`src/rtl/mem_resp_pkg.sv`:
```
// Shared types and helpers for the multi-cycle data-memory responder.
package mem_resp_pkg;

  localparam int DATA_W  = 16;
  localparam int LAT_MIN = 1;

  typedef enum logic [1:0] {
    IDLE = 2'd0,
    BUSY = 2'd1,
    DONE = 2'd2
  } state_t;

  // Byte address to word index; the upper bits are kept so callers can range-check them.
  function automatic logic [15:0] word_index(input logic [15:0] byte_addr);
    return {1'b0, byte_addr[15:1]};
  endfunction

endpackage

```
`src/rtl/mem_resp_ctrl_if.sv`:
```
// Request/response bus between the Memory stage (master) and the memory responder (slave).
interface mem_resp_ctrl_if;
  import mem_resp_pkg::*;

  logic              enable;
  logic              wr;
  logic [15:0]       addr;
  logic [DATA_W-1:0] data_in;
  logic [DATA_W-1:0] data_out;
  logic              stall;
  logic              done;
  logic              err;

  modport master (
    output enable, wr, addr, data_in,
    input  data_out, stall, done, err
  );

  modport slave (
    input  enable, wr, addr, data_in,
    output data_out, stall, done, err
  );
endinterface

```
`src/rtl/mem_resp_array.sv`:
```
// Word storage for the responder: synchronous write, combinational read of the same address.
module mem_resp_array
  import mem_resp_pkg::*;
#(
  parameter int ADDR_W = 8
) (
  input  logic              clk,
  input  logic              we,
  input  logic [ADDR_W-1:0] addr,
  input  logic [DATA_W-1:0] wdata,
  output logic [DATA_W-1:0] rdata
);

  logic [DATA_W-1:0] mem_q [2**ADDR_W];

  always_ff @(posedge clk) begin
    if (we) begin
      mem_q[addr] <= wdata;
    end
  end

  // The controller registers this value itself at the access edge.
  assign rdata = mem_q[addr];

endmodule

```
`src/rtl/mem_resp_ctrl.sv`:
```
// Multi-cycle memory responder: captures one request, waits LAT cycles, then
// performs the access and pulses done with read data and error status.
module mem_resp_ctrl
  import mem_resp_pkg::*;
#(
  parameter int ADDR_W = 8,
  parameter int LAT    = 2
) (
  input  logic             clk,
  input  logic             rst,
  mem_resp_ctrl_if.slave   bus
);

  localparam int CNT_W = (LAT > 1) ? $clog2(LAT) : 1;
  localparam logic [CNT_W-1:0] CNT_LOAD = CNT_W'(LAT - 1);

  if (LAT < LAT_MIN) begin : g_bad_lat
    $error("mem_resp_ctrl: LAT must be at least 1");
  end

  state_t            state_q;
  logic [CNT_W-1:0]  cnt_q;
  logic [15:0]       addr_q;
  logic              wr_q;
  logic [DATA_W-1:0] wdata_q;
  logic [DATA_W-1:0] data_out_q;
  logic              stall_q;
  logic              done_q;
  logic              err_q;

  logic [15:0]       widx;
  logic [ADDR_W-1:0] idx;
  logic              acc_err;
  logic              acc_edge;
  logic              mem_we;
  logic [DATA_W-1:0] mem_rdata;

  // Everything about the access is derived from the captured copy, never the live bus.
  assign widx     = word_index(addr_q);
  assign idx      = widx[ADDR_W-1:0];
  assign acc_err  = addr_q[0] | (|(widx >> ADDR_W));
  assign acc_edge = (state_q == BUSY) && (cnt_q == '0);
  assign mem_we   = acc_edge && wr_q && !acc_err;

  mem_resp_array #(
    .ADDR_W (ADDR_W)
  ) u_array (
    .clk   (clk),
    .we    (mem_we),
    .addr  (idx),
    .wdata (wdata_q),
    .rdata (mem_rdata)
  );

  always_ff @(posedge clk or negedge rst) begin
    if (!rst) begin
      state_q    <= IDLE;
      cnt_q      <= '0;
      addr_q     <= '0;
      wr_q       <= 1'b0;
      wdata_q    <= '0;
      data_out_q <= '0;
      stall_q    <= 1'b0;
      done_q     <= 1'b0;
      err_q      <= 1'b0;
    end else begin
      case (state_q)
        IDLE: begin
          if (bus.enable) begin
            addr_q  <= bus.addr;
            wr_q    <= bus.wr;
            wdata_q <= bus.data_in;
            cnt_q   <= CNT_LOAD;
            stall_q <= 1'b1;
            state_q <= BUSY;
          end
        end
        BUSY: begin
          if (cnt_q == '0) begin
            stall_q <= 1'b0;
            done_q  <= 1'b1;
            err_q   <= acc_err;
            if (acc_err) begin
              data_out_q <= '0;
            end else if (!wr_q) begin
              data_out_q <= mem_rdata;
            end
            state_q <= DONE;
          end else begin
            cnt_q <= cnt_q - 1'b1;
          end
        end
        DONE: begin
          done_q  <= 1'b0;
          err_q   <= 1'b0;
          state_q <= IDLE;
        end
        default: begin
          stall_q <= 1'b0;
          done_q  <= 1'b0;
          err_q   <= 1'b0;
          state_q <= IDLE;
        end
      endcase
    end
  end

  assign bus.data_out = data_out_q;
  assign bus.stall    = stall_q;
  assign bus.done     = done_q;
  assign bus.err      = err_q;

endmodule

```
`src/flat_wrapper.sv`:
```
// flat-port wrapper written by rule: the top's interface ports become plain ports
module mem_resp_ctrl_flat import mem_resp_pkg::*;
#(
  parameter int ADDR_W = 8,
  parameter int LAT    = 2
)
  (clk, rst, bus_enable, bus_wr, bus_addr, bus_data_in, bus_data_out, bus_stall, bus_done, bus_err);
  mem_resp_ctrl_if bus_i ();
  input  logic clk;
  input  logic rst;
  input wire logic [$bits(bus_i.enable)-1:0] bus_enable;
  input wire logic [$bits(bus_i.wr)-1:0] bus_wr;
  input wire logic [$bits(bus_i.addr)-1:0] bus_addr;
  input wire logic [$bits(bus_i.data_in)-1:0] bus_data_in;
  output wire logic [$bits(bus_i.data_out)-1:0] bus_data_out;
  output wire logic [$bits(bus_i.stall)-1:0] bus_stall;
  output wire logic [$bits(bus_i.done)-1:0] bus_done;
  output wire logic [$bits(bus_i.err)-1:0] bus_err;
  assign bus_i.enable = bus_enable;
  assign bus_i.wr = bus_wr;
  assign bus_i.addr = bus_addr;
  assign bus_i.data_in = bus_data_in;
  assign bus_data_out = bus_i.data_out;
  assign bus_stall = bus_i.stall;
  assign bus_done = bus_i.done;
  assign bus_err = bus_i.err;
  mem_resp_ctrl #(.ADDR_W(ADDR_W), .LAT(LAT)) u_core (.clk(clk), .rst(rst), .bus(bus_i));
endmodule
```
`config.mk`:
```
export PLATFORM = ihp-sg13g2
export DESIGN_NAME = mem_resp_ctrl_flat
export DESIGN_NICKNAME = d
export VERILOG_FILES = /design/src/rtl/mem_resp_pkg.sv /design/src/rtl/mem_resp_ctrl_if.sv /design/src/rtl/mem_resp_array.sv /design/src/rtl/mem_resp_ctrl.sv /design/src/flat_wrapper.sv
export SDC_FILE = /design/constraint.sdc
export NUM_CORES = 2
export LEC_CHECK = 0
export BUFFER_PORTS_ARGS = -buffer_cell sg13g2_buf_4
export CAP_MARGIN = 0
export CORE_ASPECT_RATIO = 0.9
export CORE_MARGIN = 30
export CORE_UTILIZATION = 35
export CTS_CLUSTER_DIAMETER = 30
export DETAILED_ROUTE_END_ITERATION = 8
export GPL_TIMING_DRIVEN = 1
export SYNTH_ARGS = -nofsm -noshare
export SYNTH_HDL_FRONTEND = slang
export SYNTH_SLANG_ARGS = --single-unit
```
`constraint.sdc`:
```
create_clock -name clk -period 1.6 [get_ports clk]
set_clock_uncertainty 0.1 [all_clocks]
set_input_delay 0.24 -clock clk [delete_from_list [all_inputs] [get_ports clk]]
set_output_delay 0.24 -clock clk [all_outputs]
set_load 0.1 [all_outputs]
```
==> key figures <==
Status
  • Outcome: finished, violations left
  • Failing checks: max-fanout violations, negative setup slack

Route
  • Metal3 routed WL: between 400000 and 500000 um
  • DRC Markers: 0
  • Vias after detailed routing: 132000
  • 1st-iter DRT viols: approximately 8400
  • Drt via density: ~6.0
  • Pre-antenna DRT Iters: 5
  • Total wire length: about 980000 um
  • Wire length on Metal2: 442000 um
  • Metal4 WL: around 45000 um
  • Final ANT Viol Nets: 0
  • Routed WL per cell: around 45 um

Setup path
  • CP startpoint kind: register
  • Critical Path Source: u_core.addr_q[4]
  • CP max FO: 8
  • Worst flop-to-flop path endpoint: u_core.bus.data_out[0]
  • Reg2reg start: u_core.addr_q[4]
  • Worst setup EP type: register
  • Data arrival, critical path: approximately 3400 ps
  • Critical path required time: about 2000 ps
  • R2r worst-path depth: 10
  • CP endpoint: u_core.bus.data_out[0]
  • Worst R2R Setup Slack: -1390 ps
  • Crit path kind: register to register

Pwr
  • Combinational fraction of design power: 0.223
  • Clock power frac: 0.443
  • PwrDens: 849 nW/um^2
  • Pint: between 300 and 400 mW
  • Leakage power: just under 40000 nW
  • Psw: about 99 mW
  • Register share of total power: 0.334
  • Worst VDD drop: ~0.048 V
  • Net Sw Frac: 0.231

Timing
  • Final Critical Period: about 3000 ps
  • Worst hold margin: between 200 and 250 ps
  • Worst slew pin tran: about 660 ps
  • Tcrit/Tclk final: 1.87
  • Top achievable clock speed: 335 MHz
  • Max-slew headroom: 0.736
  • Final setup vio count: ~4100
  • Final slew viol count: 0
  • Max-fanout violation count: 4
  • Unrepaired setup endpoints after global routing: yes
  • Setup ws final: -1390 ps
  • Final Hold Fails: 0

Synthesis
  • Synth top cells by count: mux2_1 (4195), dfrbpq_1 (4151), mux4_1 (957)
  • Most frequent cell after synthesis: mux2_1
  • Sequential element share of the synthesized area: 0.559
  • Avg Inst Size Synth: 28.6 sq um
  • Synth Instances: about 13000
  • Synth area leaders: dfrbpq_1 (56%), mux2_1 (21%), mux4_1 (10%), buf_16 (3.0%), buf_8 (2.9%)
  • Seq cells post-synth: between 4000 and 5000
  • Yosys cell types: 37
  • Post-synthesis instance area: between 300000 and 400000 sq um
  • Area leader, netlist: dfrbpq_1
  • Dominant synthesized flop cell: dfrbpq_1
  • Top cell type's share of synthesized area: 0.559
  • Synth warn: 1

Cells and area
  • P&R area growth vs syn: 38.0%
  • Fin area: around 500000 sq um
  • Nets: around 21000
  • FILL cells: 53500
  • Share of layout cells above drive strength 1: 0.214

Die
  • Initial Utilization: 0.351
  • Core Footprint: about 1000000 sq um
  • Die Wd: between 1000 and 1500 um
  • Die Y: roughly 1000 um
  • Boundary Pins: 55
  • # rows: approximately 260
  • Tap Cells: 0
  • Die ar.: approximately 1200000 sq um

Global routing
  • Vias in the first global route: about 140k
  • Overall Global Routing Usage: 0.105
  • Initial antenna violation count: 28
  • Grt ovf: 0
  • Largest net degree at the start of global routing: 17
  • Wire length of the first global-routing pass: 1330000 um

Placed design
  • Dpl hpwl: 752000 um
  • # port buffers: between 50 and 60
  • Worst slack, placed: -1910 ps
  • DP Area: 421000 sq um
  • Placer Congestion: 0.601

Clock network
  • Clock sink total: about 4200
  • Clock Path Buffers: 5
  • Clock root cell: buf_16
  • H-tree depth: 8
  • Clk pin slew, worst setup/hold paths: around 20 ps
  • CTS Buf Count: between 1000 and 1500
  • CTS tree: done
  • Worst-Skew Late Latency: 590 ps

Worst hold path
  • Hold Path Class: register to register

Flow run
  • Max cap viols: 0
layer usage:
metal / vias to the layer above / track usage / share of wire
Metal5: - / 0.00595 / 0.018
Metal4: 387 / 0.00814 / 0.046
Metal3: 3790 / 0.187 / 0.48
Metal2: 62900 / 0.219 / 0.45
Metal1: 64900 / - / -
layout make-up:
cell class,instances,area [sq um],area share
clock inverters,523,3600,0.00718
repair buffers,4468,64400,0.128
flip-flops and latches,4151,203000,0.405
diodes,11,59.9,0.000119
tie cells,4096,29700,0.0593
clock buffers,1584,68800,0.137
inverters,14,85.3,0.000170
multi-input cells,7007,132000,0.262
placed cells by master (no fill, tap or decap), drive strengths merged, types with 23 or more instances in the layout:
master / instances
buf: 5988
mux2: 4195
dfrbpq: 4151
tiehi: 4096
mux4: 957
inv: 537
a22oi: 332
nor2: 312
o21ai: 215
nand2: 192
nand2b: 181
nand3: 160
a21oi: 89
nor4: 88
dlygate4sd3: 64
nand4: 56
nor3: 55
a221oi: 54
or2: 28
and2: 23
power groups by stage:
stage / logic [mW] / registers [mW] / clock network (mW)
after global routing: 98.3 / 142 / 194
after floorplan: 51.4 / 143 / 0
final: 94.9 / 142 / 189
after CTS: 92.8 / 142 / 188
after detailed placement: 87.7 / 143 / 0
after global placement: 87.5 / 143 / 0
registers in the layout (all words and copies together) (netlist names):
signal	count
u_core.wdata_q	16
u_core.addr_q	16
u_core.cnt_q	1
u_core.bus.done	1
u_core.bus.stall	1
u_core.bus.data_out	16
u_core.bus.err	1
u_core.state_q	2
u_core.wr_q	1
u_core.u_array.mem_q	4096
critical path, cell delays in order (launching register included):
cell,delay [ps]
dfrbpq_2,210
buf_16,80
buf_4,150
mux4_1,200
a22oi_1,440
buf_8,190
nand4_1,470
buf_4,210
nor4_2,370
nand4_1,270
a21o_1,160
stage by stage:
stage	power, mW	utilization	TNS (ps)	std cells
floorplan	194	-	-39400	16800
global placement	231	0.407	-3380650	19500
detailed placement	231	0.407	-3390720	19600
CTS	423	0.483	-1972060	21800
global route	434	0.485	-2221550	21800
finish	426	0.485	-1817890	21900
how the worst min path moves through the flow:
stage / cells past startpoint / to / start / slack [ps]
global route: 4 / u_core.addr_q[3] / bus_addr[3] / 9
detailed placement: 2 / u_core.bus.done / u_core.bus.done / 190
global placement: 2 / u_core.bus.done / u_core.bus.done / 190
floorplan: 1 / u_core.u_array.mem_q[102][11] / u_core.u_array.mem_q[102][11] / 200
CTS: 2 / u_core.addr_q[5] / rst / 40
finish: 1 / u_core.u_array.mem_q[46][11] / u_core.u_array.mem_q[46][11] / 210
repair_timing:
item | 4_1_cts | 5_1_grt
hold buffers | 64 | 0
setup buffers | 104 | 30
gates resized for setup | 591 | 134
endpoints found under the setup margin | 4132 | 4131
hold endpoints to repair | 68 | 0
pin swaps | 156 | 82
kinds of logic (layout without fill, tap and decap cells):
| logic type | count (synthesis) | after routing | synth area share |
|---|---|---|---|
| simple gates | 1149 | 1149 | 0.0301 |
| mux | 5152 | 5152 | 0.310 |
| other cells | 1 | 4107 | 0.0000200 |
| compound gates | 706 | 706 | 0.0202 |
| buf+inv | 1537 | 6589 | 0.0805 |
| flops | 4151 | 4151 | 0.559 |
No activity file was read; power rests on OpenSTA's default activity.
